`src/rtl/pipeline_ctrl_pkg.sv`:
```
// rtl/pipeline_ctrl_pkg.sv - shared states, watchdog width and control-bus encodings for pipeline_ctrl
package pipeline_ctrl_pkg;

  localparam int WD_W = 16;

  typedef enum logic {
    ST_RUN      = 1'b0,
    ST_MEM_WAIT = 1'b1
  } ctrlState_t;

  typedef struct packed {
    logic pcHold;
    logic ifIdHold;
    logic idExHold;
    logic exMemHold;
    logic memWbBubble;
    logic pcRedirect;
    logic ifIdFlush;
    logic idExFlush;
  } ctrlBus_t;

  // Canned control patterns for the three pipeline actions
  localparam ctrlBus_t CTRL_FREEZE = '{pcHold: 1'b1, ifIdHold: 1'b1, idExHold: 1'b1, exMemHold: 1'b1,
                                       memWbBubble: 1'b1, pcRedirect: 1'b0, ifIdFlush: 1'b0, idExFlush: 1'b0};
  localparam ctrlBus_t CTRL_BRANCH = '{pcHold: 1'b0, ifIdHold: 1'b0, idExHold: 1'b0, exMemHold: 1'b0,
                                       memWbBubble: 1'b0, pcRedirect: 1'b1, ifIdFlush: 1'b1, idExFlush: 1'b1};
  localparam ctrlBus_t CTRL_LDUSE  = '{pcHold: 1'b1, ifIdHold: 1'b1, idExHold: 1'b0, exMemHold: 1'b0,
                                       memWbBubble: 1'b0, pcRedirect: 1'b0, ifIdFlush: 1'b0, idExFlush: 1'b1};

endpackage

```
`src/rtl/pipeline_ctrl_sat_counter.sv`:
```
// rtl/pipeline_ctrl_sat_counter.sv - saturating up-counter used for the performance counters
module sat_counter #(
  parameter int W = 32
) (
  input  logic         clk,
  input  logic         rst,
  input  logic         inc,
  output logic [W-1:0] q
);

  always_ff @(posedge clk) begin
    if (rst) begin
      q <= '0;
    end else if (inc && (q != {W{1'b1}})) begin
      q <= q + W'(1);
    end
  end

endmodule

```
`src/rtl/pipeline_ctrl.sv`:
```
// rtl/pipeline_ctrl.sv - stall/flush scheduler for the five-stage miniRV pipeline
// Mealy controls from RUN/MEM_WAIT state, memory-wait watchdog and saturating event counters.
module pipeline_ctrl #(
  parameter int CNT_W  = 32,
  parameter int MEM_TO = 255
) (
  input  logic             cpu_clk,
  input  logic             cpu_rst,
  input  logic             load_use,
  input  logic             br_taken_ex,
  input  logic             mem_req,
  input  logic             mem_ack,
  output logic             pc_hold,
  output logic             if_id_hold,
  output logic             if_id_flush,
  output logic             id_ex_hold,
  output logic             id_ex_flush,
  output logic             ex_mem_hold,
  output logic             mem_wb_bubble,
  output logic             pc_redirect,
  output logic             mem_timeout,
  output logic [CNT_W-1:0] lu_stall_cnt,
  output logic [CNT_W-1:0] flush_cnt,
  output logic [CNT_W-1:0] mem_wait_cnt
);
  import pipeline_ctrl_pkg::*;

  localparam logic [WD_W-1:0] WD_LAST = WD_W'(MEM_TO - 1);

  ctrlState_t      state;
  ctrlState_t      stateNext;
  logic [WD_W-1:0] waitCnt;
  logic            memTimeoutQ;
  logic            wdExpire;
  logic            freeze;
  logic            freezeAct;
  logic            brAct;
  logic            luAct;
  ctrlBus_t        ctrl;

  always_ff @(posedge cpu_clk) begin
    if (cpu_rst) begin
      state       <= ST_RUN;
      waitCnt     <= '0;
      memTimeoutQ <= 1'b0;
    end else begin
      state   <= stateNext;
      // Held at zero in RUN so every MEM_WAIT episode starts counting from 0
      waitCnt <= (state == ST_MEM_WAIT) ? waitCnt + WD_W'(1) : '0;
      if (wdExpire) begin
        memTimeoutQ <= 1'b1;
      end
    end
  end

  always_comb begin
    stateNext = state;
    freeze    = 1'b0;
    wdExpire  = 1'b0;
    freezeAct = 1'b0;
    brAct     = 1'b0;
    luAct     = 1'b0;
    ctrl      = '0;

    case (state)
      ST_RUN: begin
        freeze = mem_req && !mem_ack;
        if (freeze) begin
          stateNext = ST_MEM_WAIT;
        end
      end
      ST_MEM_WAIT: begin
        // An ack in the final watchdog cycle wins, so the timeout flag stays clear
        wdExpire = (waitCnt == WD_LAST) && !mem_ack;
        freeze   = !mem_ack && !wdExpire;
        if (!freeze) begin
          stateNext = ST_RUN;
        end
      end
      default: stateNext = ST_RUN;
    endcase

    if (!cpu_rst) begin
      freezeAct = freeze;
      brAct     = !freeze && br_taken_ex;
      luAct     = !freeze && !br_taken_ex && load_use;
    end

    if (freezeAct) begin
      ctrl = CTRL_FREEZE;
    end else if (brAct) begin
      ctrl = CTRL_BRANCH;
    end else if (luAct) begin
      ctrl = CTRL_LDUSE;
    end
  end

  assign pc_hold       = ctrl.pcHold;
  assign if_id_hold    = ctrl.ifIdHold;
  assign if_id_flush   = ctrl.ifIdFlush;
  assign id_ex_hold    = ctrl.idExHold;
  assign id_ex_flush   = ctrl.idExFlush;
  assign ex_mem_hold   = ctrl.exMemHold;
  assign mem_wb_bubble = ctrl.memWbBubble;
  assign pc_redirect   = ctrl.pcRedirect;
  assign mem_timeout   = memTimeoutQ;

  sat_counter #(.W(CNT_W)) uLuStallCnt (
    .clk (cpu_clk),
    .rst (cpu_rst),
    .inc (luAct),
    .q   (lu_stall_cnt)
  );

  sat_counter #(.W(CNT_W)) uFlushCnt (
    .clk (cpu_clk),
    .rst (cpu_rst),
    .inc (brAct),
    .q   (flush_cnt)
  );

  sat_counter #(.W(CNT_W)) uMemWaitCnt (
    .clk (cpu_clk),
    .rst (cpu_rst),
    .inc (freezeAct),
    .q   (mem_wait_cnt)
  );

endmodule

```
`config.mk`:
```
export PLATFORM = ihp-sg13g2
export DESIGN_NAME = pipeline_ctrl
export DESIGN_NICKNAME = d
export VERILOG_FILES = /design/src/rtl/pipeline_ctrl_pkg.sv /design/src/rtl/pipeline_ctrl_sat_counter.sv /design/src/rtl/pipeline_ctrl.sv
export SDC_FILE = /design/constraint.sdc
export NUM_CORES = 1
export LEC_CHECK = 0
export ABC_CLOCK_PERIOD_IN_PS = 3800
export CORE_MARGIN = 17
export CORE_UTILIZATION = 45
export CTS_BUF_LIST = sg13g2_buf_8 sg13g2_buf_16
export CTS_CLUSTER_DIAMETER = 80
export DETAILED_ROUTE_END_ITERATION = 16
export DONT_BUFFER_PORTS = 1
export SYNTH_ARGS = -nofsm -noshare
export SYNTH_HDL_FRONTEND = slang
export SYNTH_HIERARCHICAL = 1
export SYNTH_SLANG_ARGS = --single-unit
```
`constraint.sdc`:
```
create_clock -name cpu_clk -period 3.8 [get_ports cpu_clk]
set_input_delay 0.19 -clock cpu_clk [delete_from_list [all_inputs] [get_ports cpu_clk]]
set_output_delay 0.19 -clock cpu_clk [all_outputs]
set_load 0.01 [all_outputs]
```
### After elaboration in Yosys (flattened, before gate mapping)

Index checks and enable logic that the tools add are counted.

| storage, ports and cells | value |
|---|---|
| bits in registers | 114 |
| output and inout port bits | 105 |

| cells by class | value |
|---|---|
| $add $sub $neg | 4 |
| equal/unequal tests | 4 |
| muxes and demuxes | 11 |
| bitwise logic cells | 1 |
| reductions and logical operators | 14 |

Operators with widths:

| operator | number |
|---|---|
| $add 32x1->32 const B | 3 |
| $ne 32x32->1 const B | 3 |
| $mux 8 | 3 |
| $add 16x1->16 const B | 1 |
| $eq 16x8->1 const B | 1 |
| $logic_and 1x1->1 | 9 |
| $mux 1 | 6 |
| $logic_not 1->1 | 4 |
| $pmux 1 s2 | 2 |
| $reduce_or 2->1 | 1 |
| $not 1->1 | 1 |

### Depth between registers and ports, before layout

Gate-level depths: netlist of run 1.

| depth | value |
|---|---|
| depth after elaboration | 12 |
| depth in mapped cells | 12 |
| depth with buffers taken out | 9 |

### Hierarchy

Netlist of run 1, hierarchy kept.

By module, submodules not included:

| module | instances | cells an instance | area each (um2) |
|---|---|---|---|
| sat_counter | 3 | 193 | 3,169.8 |
| pipeline_ctrl | 1 | 106 | 1,749.1 |

### Least setup slack after synthesis of run 1

Ideal clock, no wire load.

| timing path | value |
|---|---|
| path kind | reg2reg |
| from | register waitCnt[0] |
| to | register uFlushCnt.q[27] |
| setup time | 127 ps |
| arrival time | 1,960 ps |
| required time | 3,673 ps |
| path slack | 1,713 ps |
| stages on the path, launching flop included | 12 |
| clock period less this slack | 2,087 ps |
| cells stage by stage | dfrbpq_1 or4_1 nor4_2 a21oi_2 nor3_1 nand2_1 nor4_2 buf_4 nand4_1 buf_2 or3_2 a21oi_1 |

| between the ends | value |
|---|---|
| word-level cells in the longest chain between the ends | 9 |

Ends and longest elaborated chain:

| element | RTL line | RTL |
|---|---|---|
| start, declared | pipeline_ctrl.sv:32 | `logic [WD_W-1:0] waitCnt;` |
| start signal, assigned | pipeline_ctrl.sv:49 | `waitCnt <= (state == ST_MEM_WAIT) ? waitCnt + WD_W'(1) : '0;` |
| $eq 16x8->1 | pipeline_ctrl.sv:74 | `wdExpire = (waitCnt == WD_LAST) && !mem_ack;` |
| $logic_and 1x1->1 | pipeline_ctrl.sv:74 |  |
| $logic_not 1->1 | pipeline_ctrl.sv:75 | `freeze = !mem_ack && !wdExpire;` |
| $logic_and 1x1->1 | pipeline_ctrl.sv:75 |  |
| $pmux 1 s2 | pipeline_ctrl.sv:65 | `case (state)` |
| $logic_not 1->1 | pipeline_ctrl.sv:85 | `brAct = !freeze && br_taken_ex;` |
| $logic_and 1x1->1 | pipeline_ctrl.sv:85 |  |
| $mux 1 | pipeline_ctrl.sv:83 | `if (!cpu_rst) begin` |
| $logic_and 1x1->1 | pipeline_ctrl_sat_counter.sv:14 | `end else if (inc && (q != {W{1'b1}})) begin` |
| end signal, assigned | pipeline_ctrl_sat_counter.sv:15 | `q <= q + W'(1);` |
| end, declared | pipeline_ctrl_sat_counter.sv:8 | `output logic [W-1:0] q` |

Every way passes these cells.
A chain may end at the register's enable or synchronous reset.

### Final worst setup path of run 1

Same ends and word-level chain as after synthesis.

==> results.py, run 1 <==
metrics = {
    "floorplan": {
        "die_x_um": 192,
        "core-area_mm2": 0.0244,
        "initial_utilization_pct": 46.1,
        "die_area_mm2": 0.0369,
        "io_pins": 111,
        "fp.dieH_um": 192,
        "fp-row-count": 41,
        "taps": 0,
    },
    "route": {
        "wl_metal2_um": 11200,
        "postRouteAntennaNets": 0,
        "highest_layer": "Metal4",
        "dr_wl_metal4_um": 368,
        "wirelength_um": 20900,
        "dr_wl_metal3_um": 9400,
        "avgRoutedWirePerCell_um": 24.3,
        "dr.pass1.iters": 5,
        "via_count": 5209,
        "vias_per_cell": 6.05,
        "drc": 0,
        "initialDrtViolationCount": 277,
    },
    "synth": {
        "synth_cell_types": 33,
        "syn_area_mm2": 0.0113,
        "synthFlopType": "dfrbpq_1",
        "synthTopCellsByCount": "dfrbpq_1 (114), nor2_1 (61), o21ai_1 (60), nand2_1 (45), a21oi_1 (44)",
        "synth_cells": 685,
        "synth-xor-area-share_pct": 5.54,
        "synth-seq-area-share_pct": 49.6,
        "synth_comb_area_leader": "simple AND/OR/NAND/NOR gates",
        "yosysWarnings": 6,
        "synth_area_leader_cell": "dfrbpq_1",
        "synth_area_leaders": "dfrbpq_1 (50%), o21ai_1 (4.8%), nor2_1 (3.9%)",
        "synthMuxAreaShare_pct": 0,
        "yosysMostFrequentCell": "dfrbpq_1",
        "synth-seq-cells": 114,
        "avgSynthCellArea_um2": 16.4,
        "synth_simple_gate_area_share_pct": 29.1,
        "synth_top_area_share_pct": 49.6,
        "synth_compound_area_share_pct": 11.0,
    },
    "clock_tree": {
        "postCtsSetupRepairBufs": 0,
        "clk_latency_ps": 370,
        "cts.repair.resized": 0,
        "cts.clk_slew.worst_paths_ps": 20,
        "cts_buffers": 49,
        "root_buffer": "buf_8",
        "cts_tree": "done",
        "htreeDepth": 5,
        "clock-sinks": 114,
        "cts_max_path_buffers": 3,
    },
    "worst_setup_path": {
        "critPathKind": "flip-flop to flip-flop",
        "critPathMostFrequentCell": "nor4_2",
        "worstPathArrival_ps": 3110,
        "crit_chain": "or4_1, nor4_2, a21oi_2, nor3_1, nand2_1, nor4_2, buf_1, nand4_1, or3_2, a21oi_1",
        "crit_path_top_delay_cell": "nor3_1",
        "worstSetupEndpointType": "flip-flop",
        "critPathRequiredTime_ps": 4040,
        "path_delay_family": "simple AND/OR/NAND/NOR gates",
        "cp_num_buf_inv": 1,
        "crit_fanout": 7,
        "start_kind": "flip-flop",
        "critical_path.max_stage_delay_ps": 430,
    },
    "final_layout": {
        "fillers": 1311,
        "fin_nets": 855,
        "diodes": 0,
        "layout-drive-gt1-share_pct": 11.4,
        "area_delta_synth_final_pct": 20.8,
    },
    "global_routing": {
        "grt_max_degree": 82,
        "globalRouteOverflowTotal": 0,
        "grt_pass1_wl_um": 32200,
        "grt_pass1_vias": 4952,
        "grt_use_total_pct": 7.48,
        "antenna_found_initial": 0,
    },
    "place": {
        "globalplace.congestion": 0.505,
        "io_buffers": 0,
        "dp_hpwl_um": 14400,
    },
    "timing": {
        "fin_crit_sh_pct": 75.6,
        "rsz0062_at_grt": "false",
        "hold_viol": 0,
        "setup_viol": 0,
        "fanout_violations": 1,
        "timing.fmax_ghz": 0.348,
        "drv_slew": 0,
        "fin_crit_ps": 2870,
        "tns_ps": 0,
        "relSlewSlack_pct": 78.9,
        "tightest_slew_ps": 530,
        "clock_skew_ps": 4.95,
        "holdWs_ps": 20.9,
    },
    "power_and_ir_drop": {
        "peakVddDrop_mv": 2.96,
        "powerDensity_mw_per_mm2": 251,
        "p_leak_nw": 748,
        "total_power_w": 0.00342,
    },
    "status": {
        "violations": "fanout limit",
        "status": "complete, but fails checks",
    },
    "hold_path": {
        "hp-class": "input pin to flip-flop",
    },
    "job": {
        "drv_cap": 0,
    },
}
==> worst min-delay path, stage by stage <==
cell     delay (ps)
nor4_1           40
nor2b_1          60
o21ai_1          60
==> path summary, 6_finish.rpt <==
check | cells after the start | slack, ps | end | from
max | 10 | 930 | uFlushCnt/q[27] | waitCnt[0]
min | 3 | 20 | uMemWaitCnt/q[2] | cpu_rst
max reg2reg | 10 | 930 | uFlushCnt/q[27] | waitCnt[0]
min reg2reg | 2 | 300 | waitCnt[15] | waitCnt[15]
==> per-stage QoR <==
step	worst slack (ps)	utilization, %	instances	area, µm²
5_1_grt	701	55.7	861	13600
6_report	926	55.7	861	13600
2_1_floorplan	1710	-	795	12100
3_3_place_gp	1070	48.6	781	11900
3_5_place_dp	957	48.6	781	11900
4_1_cts	905	55.3	847	13500
==> report_power, final <==
group / internal (W) / total (W) / switching (W)
Sequential: 0.00163 / 0.00164 / 0.00000419
Clock: 0.00126 / 0.00174 / 0.000482
Combinational: 0.00000959 / 0.0000441 / 0.0000344
==> sequential cells by signal, indices dropped and copies added, names as in the netlist <==
name,count
waitCnt,16
uFlushCnt/q,32
mem_timeout,1
uLuStallCnt/q,32
state,1
uMemWaitCnt/q,32
==> cell usage in the layout, fill, tap and decap left out, types with 11 or more instances in the layout <==
cell | synthesis | routed
or3_2 | 21 | 21
buf_16 | 0 | 16
buf_1 | 18 | 29
nand2_1 | 45 | 45
inv_1 | 40 | 54
tiehi | 4 | 114
nor3_1 | 26 | 26
a21oi_2 | 13 | 13
xor2_1 | 20 | 20
buf_8 | 3 | 33
nand2b_1 | 11 | 11
or3_1 | 15 | 15
dfrbpq_1 | 114 | 114
nor2_1 | 61 | 61
o21ai_1 | 60 | 60
nand4_1 | 40 | 40
xnor2_1 | 23 | 23
a21oi_1 | 44 | 44
and2_1 | 18 | 18
nand3_1 | 38 | 38
==> routing by layer <==
| layer | track usage [%] | vias to the layer above |
|---|---|---|
| Metal1 | - | 2739 |
| Metal4 | 0.0241 | 0 |
| Metal2 | 18.5 | 2376 |
| Metal5 | 0 | - |
| Metal3 | 12.1 | 94 |
==> area by class of cell <==
type                       instances  area (µm²)  share of cell area [%]
clock buffer                      49        1500                    11.1
timing repair buffer              32         259                    1.91
sequential                       114        5580                    41.1
clock inverter                    14        76.2                   0.560
inverter                          40         218                    1.60
tie                              114         827                    6.08
multi-input combinational        498        5130                    37.7
==> logic make-up (layout without fill, tap and decap cells) <==
logic type,count (synthesis),count (layout)
other,4,114
XOR/XNOR,43,43
buffers and inverters,69,135
AND/OR/NAND/NOR,331,331
AO/OA/AOI/OAI,124,124
flip-flops,114,114
==> repair_timing <==
item / in CTS / in global routing
endpoints found under the hold margin: 81 / 0
endpoints found under the setup margin: 0 / 0
hold buffers: 3 / 0
Note: power is estimated with default switching activity, not from simulation.
==> inputs of run 2 (changes only) <==
--- a/config.mk
+++ b/config.mk
@@ -5,7 +5,7 @@
 export SDC_FILE = /design/constraint.sdc
 export NUM_CORES = 1
 export LEC_CHECK = 0
-export ABC_CLOCK_PERIOD_IN_PS = 3800
+export ABC_CLOCK_PERIOD_IN_PS = 2700
 export CORE_MARGIN = 17
 export CORE_UTILIZATION = 45
 export CTS_BUF_LIST = sg13g2_buf_8 sg13g2_buf_16
==> constraint.sdc (replaced) <==
create_clock -name cpu_clk -period 2.7 [get_ports cpu_clk]
set_input_delay 0.135 -clock cpu_clk [delete_from_list [all_inputs] [get_ports cpu_clk]]
set_output_delay 0.135 -clock cpu_clk [all_outputs]
set_load 0.01 [all_outputs]
==> results.py, run 2 (synthesis results as in run 1) <==
metrics = {
    "hold_path": {
        "min_to": "mem_timeout",
        "whs_path_depth": 4,
        "hp-class": "input pin to flip-flop",
        "hp-start": "mem_ack",
    },
    "timing": {
        "fanout_violations": 1,
        "tns_ps": 0,
        "clock_skew_ps": 5.37,
        "tightest_slew_ps": 398,
        "relSlewSlack_pct": 84.1,
        "setup_viol": 0,
        "drv_slew": 0,
        "holdWs_ps": 41.2,
        "hold_viol": 0,
        "fin_crit_sh_pct": 88.2,
        "fin_crit_ps": 2380,
        "timing.fmax_ghz": 0.420,
        "rsz0062_at_grt": "false",
    },
    "floorplan": {
        "fp-row-count": 41,
        "initial_utilization_pct": 46.1,
        "core-area_mm2": 0.0244,
        "die_x_um": 192,
        "die_area_mm2": 0.0369,
        "fp.dieH_um": 192,
        "io_pins": 111,
        "taps": 0,
    },
    "route": {
        "drc": 0,
        "postRouteAntennaNets": 0,
        "wl_metal2_um": 11000,
        "vias_per_cell": 6.02,
        "dr_wl_metal4_um": 568,
        "dr.pass1.iters": 5,
        "initialDrtViolationCount": 329,
        "wirelength_um": 20800,
        "avgRoutedWirePerCell_um": 23.8,
        "dr_wl_metal3_um": 9180,
        "via_count": 5246,
    },
    "global_routing": {
        "grt_max_degree": 99,
        "grt_use_total_pct": 7.34,
        "antenna_found_initial": 0,
        "grt_pass1_wl_um": 32000,
        "globalRouteOverflowTotal": 0,
        "grt_pass1_vias": 4954,
    },
    "clock_tree": {
        "htreeDepth": 5,
        "clk_latency_ps": 370,
        "cts_max_path_buffers": 3,
        "root_buffer": "buf_8",
        "cts_buffers": 49,
        "cts.repair.resized": 0,
        "cts.clk_slew.worst_paths_ps": 20,
        "clock-sinks": 114,
        "cts_tree": "done",
    },
    "status": {
        "violations": "fanout limit",
        "status": "complete, but fails checks",
    },
    "worst_setup_path": {
        "critPathMostFrequentCell": "nor4_2",
        "rrSetupSlack_ps": 320,
        "reg2reg_from": "waitCnt[0]",
        "timing.rr.end": "uFlushCnt/q[27]",
        "worstPathArrival_ps": 2620,
        "critical_path.max_stage_delay_ps": 370,
        "path_delay_family": "simple AND/OR/NAND/NOR gates",
        "crit_path_top_delay_cell": "nand4_1",
        "crit_chain": "or4_1, nor4_2, a21oi_2, nor3_1, nand2_1, nor4_2, buf_1, nand4_1, or3_2, a21oi_1",
        "critPathRequiredTime_ps": 2940,
        "start_kind": "flip-flop",
        "crit_fanout": 8,
        "cp_num_buf_inv": 1,
        "critPathKind": "flip-flop to flip-flop",
        "worstSetupEndpointType": "flip-flop",
        "rr_worst_depth": 10,
    },
    "power_and_ir_drop": {
        "switchingPower_w": 0.000732,
        "powerDensity_mw_per_mm2": 351,
        "peakVddDrop_mv": 4.02,
        "p_int_w": 0.00408,
        "p_leak_nw": 740,
        "p_seq_share_pct": 47.8,
        "pwr-share-clk_pct": 50.8,
        "pwr-share-comb_pct": 1.4,
        "switching_share_pct": 15.2,
    },
    "place": {
        "dp.cells": 786,
        "dp_hpwl_um": 14500,
        "io_buffers": 0,
        "placed_cell_area_mm2": 0.0119,
        "globalplace.congestion": 0.503,
    },
    "job": {
        "drv_cap": 0,
    },
    "final_layout": {
        "final-instance-count-excl-fill": 872,
        "area_delta_synth_final_pct": 21.7,
        "layout-drive-gt1-share_pct": 11.4,
        "layout_common_cells": "dfrbpq_1 (114), tiehi (114), nor2_1 (61)",
        "diodes": 0,
        "fin_area_mm2": 0.0137,
        "reg_top3": "uFlushCnt/q (32), uLuStallCnt/q (32), uMemWaitCnt/q (32)",
        "fin_util_pct": 56.1,
        "fin_nets": 866,
    },
}
run 2: power groups by stage:
stage	logic, W	registers [W]	clock network (W)
after floorplan	0.0000460	0.00232	0
after global placement	0.0000362	0.00232	0
after detailed placement	0.0000363	0.00232	0
after CTS	0.0000571	0.00230	0.00248
after global routing	0.0000743	0.00230	0.00256
final	0.0000651	0.00230	0.00244
run 2: worst min-delay path, stage by stage:
cell and delay, ps:
nand2b_1 70, nor4_2 60, a21oi_1 80, nor2_1 30
run 2: layout make-up:
cell class	count	area [µm²]
Tie cell	114	827
Clock buffer	49	1500
Timing Repair Buffer	43	356
Fill cell	1324	10700
Inverter	40	218
Sequential cell	114	5580
Clock inverter	14	76.2
Multi-Input combinational cell	498	5130
run 2: routing by layer:
layer | GRT usage [%] | up-vias | part of all wire, %
Metal1 | - | 2757 | -
Metal2 | 18.6 | 2345 | 53
Metal3 | 11.5 | 144 | 44
Metal4 | 0.0482 | 0 | 2.7
Metal5 | 0 | - | 0
run 2: repair_timing:
item | 4_1_cts | 5_1_grt
hold endpoints to repair | 98 | 0
hold buffers | 4 | 0
setup buffers | 0 | 1
setup endpoints to repair | 0 | 2
run 2: worst max-delay path by stage:
stage,slack [ps],end,cells past startpoint,start
finish,320,uFlushCnt/q[27],10,waitCnt[0]
CTS,180,uLuStallCnt/q[27],10,waitCnt[0]
floorplan,610,uFlushCnt/q[27],11,waitCnt[0]
global route,80,uFlushCnt/q[27],10,waitCnt[0]
detailed placement,270,uLuStallCnt/q[27],10,waitCnt[0]
global placement,330,uLuStallCnt/q[27],10,waitCnt[0]
run 2: through the flow:
stage / power (W) / setup WS, ps
detailed placement: 0.00236 / 267
CTS: 0.00484 / 180
global route: 0.00494 / 83.7
finish: 0.00481 / 318
floorplan: 0.00236 / 613
global placement: 0.00235 / 329
==> inputs of run 3 (changes only) <==
--- a/config.mk
+++ b/config.mk
@@ -5,7 +5,8 @@
 export SDC_FILE = /design/constraint.sdc
 export NUM_CORES = 1
 export LEC_CHECK = 0
-export ABC_CLOCK_PERIOD_IN_PS = 2700
+export ABC_CLOCK_PERIOD_IN_PS = 2900
+export CAP_MARGIN = 20
 export CORE_MARGIN = 17
 export CORE_UTILIZATION = 45
 export CTS_BUF_LIST = sg13g2_buf_8 sg13g2_buf_16
==> constraint.sdc (replaced) <==
create_clock -name cpu_clk -period 2.9 [get_ports cpu_clk]
set_input_delay 0.145 -clock cpu_clk [delete_from_list [all_inputs] [get_ports cpu_clk]]
set_output_delay 0.145 -clock cpu_clk [all_outputs]
set_load 0.01 [all_outputs]
==> results.py, run 3 (synthesis results as in run 1) <==
metrics = {
    "status": {
        "status": "complete, but fails checks",
        "violations": "fanout limit",
    },
    "worst_setup_path": {
        "crit_fanout": 8,
        "crit_start": "waitCnt[4]",
        "rr_worst_depth": 10,
        "critical_path.max_stage_delay_ps": 270,
        "crit_chain": "nand4_1, nor4_2, a21oi_2, nor3_1, nand2_1, nor4_2, buf_1, nand3_1, or3_1, a21oi_1",
        "crit_path_top_delay_cell": "nor4_2",
        "cp_num_buf_inv": 1,
        "path_delay_family": "simple AND/OR/NAND/NOR gates",
        "critPathMostFrequentCell": "nor4_2",
        "critPathKind": "flip-flop to flip-flop",
        "start_kind": "flip-flop",
        "cp.depth": 10,
        "worstSetupEndpointType": "flip-flop",
        "reg2reg_from": "waitCnt[4]",
        "critPathRequiredTime_ps": 3140,
        "worstPathArrival_ps": 2650,
    },
    "clock_tree": {
        "cts_max_path_buffers": 3,
        "cts.clk_slew.worst_paths_ps": 20,
        "root_buffer": "buf_8",
        "clk_latency_ps": 370,
        "cts_buffers": 49,
        "cts.repair.resized": 0,
        "cts_tree": "done",
        "htreeDepth": 5,
        "postCtsSetupRepairBufs": 0,
        "clock-sinks": 114,
    },
    "place": {
        "dp_hpwl_um": 14600,
        "globalplace.congestion": 0.502,
        "placed_cell_area_mm2": 0.0119,
        "io_buffers": 0,
        "place_ws_ps": 476,
    },
    "final_layout": {
        "layout_common_cells": "dfrbpq_1 (114), tiehi (114), nor2_1 (61)",
        "fin_area_mm2": 0.0136,
        "fillers": 1337,
        "fin_util_pct": 55.9,
        "area_delta_synth_final_pct": 21.1,
        "reg_top3": "uFlushCnt/q (32), uLuStallCnt/q (32), uMemWaitCnt/q (32)",
        "fin_nets": 859,
        "diodes": 0,
        "layout-drive-gt1-share_pct": 11.3,
    },
    "timing": {
        "relSlewSlack_pct": 81.8,
        "tightest_slew_ps": 455,
        "fanout_violations": 1,
        "setup_viol": 0,
        "rsz0062_at_grt": "false",
        "hold_viol": 0,
        "fin_crit_ps": 2420,
        "layout_setup_ws_ps": 485,
        "fin_crit_sh_pct": 83.3,
        "tns_ps": 0,
        "timing.fmax_ghz": 0.414,
        "clock_skew_ps": 5.51,
        "drv_slew": 0,
    },
    "global_routing": {
        "antenna_found_initial": 0,
        "grt_pass1_vias": 4972,
        "grt_max_degree": 96,
        "grt_use_total_pct": 7.66,
        "globalRouteOverflowTotal": 0,
        "grt_pass1_wl_um": 33100,
    },
    "floorplan": {
        "io_pins": 111,
        "core-area_mm2": 0.0244,
        "die_area_mm2": 0.0369,
        "fp.dieH_um": 192,
        "taps": 0,
        "fp-row-count": 41,
        "initial_utilization_pct": 46.1,
        "die_x_um": 192,
    },
    "power_and_ir_drop": {
        "switching_share_pct": 15.3,
        "p_seq_share_pct": 47.8,
        "p_leak_nw": 742,
        "switchingPower_w": 0.000686,
        "powerDensity_mw_per_mm2": 329,
        "peakVddDrop_mv": 3.32,
        "pwr-share-comb_pct": 1.3,
        "p_int_w": 0.00380,
        "pwr-share-clk_pct": 50.9,
    },
    "route": {
        "drc": 0,
        "wirelength_um": 21200,
        "initialDrtViolationCount": 351,
        "dr.pass1.iters": 5,
        "via_count": 5244,
        "postRouteAntennaNets": 0,
        "vias_per_cell": 6.06,
        "avgRoutedWirePerCell_um": 24.5,
    },
    "hold_path": {
        "hp-class": "input pin to flip-flop",
        "hp-start": "mem_ack",
        "whs_path_depth": 4,
    },
    "job": {
        "drv_cap": 0,
    },
}
==> run 3: final cells by class <==
class | count | area (µm²) | share of cell area, %
multi-input cells | 498 | 5130 | 37.6
inverters | 40 | 218 | 1.60
clock buffers | 49 | 1500 | 11.0
tie cells | 114 | 827 | 6.07
repair buffers | 36 | 288 | 2.12
flip-flops and latches | 114 | 5580 | 41.0
clock inverters | 14 | 76.2 | 0.559
==> run 3: metal layers <==
layer   wire length (µm)  vias to the layer above  track usage [%]
Metal1                 -                     2750                -
Metal2             11300                     2368             19.5
Metal3              9350                      124             11.9
Metal4               503                        2           0.0121
Metal5                 6                        -                0
==> run 3: worst register-to-register path, stage delays in order (launching register included) <==
cell,delay [ps]
dfrbpq_1,220
nand4_1,230
nor4_2,220
a21oi_2,130
nor3_1,250
nand2_1,230
nor4_2,270
buf_1,220
nand3_1,250
or3_1,190
a21oi_1,80
==> run 3: metrics by stage <==
stage | std cells | hold WS, ps | power (W)
3_5_place_dp | 782 | 254 | 0.00219
2_1_floorplan | 795 | 272 | 0.00220
6_report | 865 | 34.9 | 0.00448
4_1_cts | 848 | 24.4 | 0.00450
5_1_grt | 865 | 30.6 | 0.00461
3_3_place_gp | 782 | 251 | 0.00219
==> run 3: final timing paths <==
path / to / slack [ps]
worst min register to register: waitCnt[15] / 300
worst max register to register: uLuStallCnt/q[22] / 480
worst max-delay path: uLuStallCnt/q[22] / 480
worst min-delay path: state / 30
==> run 3: repair_timing <==
action / CTS / global route
hold endpoints to repair: 95 / 0
endpoints found under the setup margin: 0 / 0
hold buffers: 3 / 0
==> run 3: power groups by stage <==
stage / combinational, W / sequential (W) / clock [W]
2_1_floorplan: 0.0000428 / 0.00216 / 0
3_3_place_gp: 0.0000334 / 0.00216 / 0
3_5_place_dp: 0.0000334 / 0.00216 / 0
4_1_cts: 0.0000518 / 0.00214 / 0.00231
5_1_grt: 0.0000683 / 0.00214 / 0.00240
6_report: 0.0000588 / 0.00214 / 0.00228
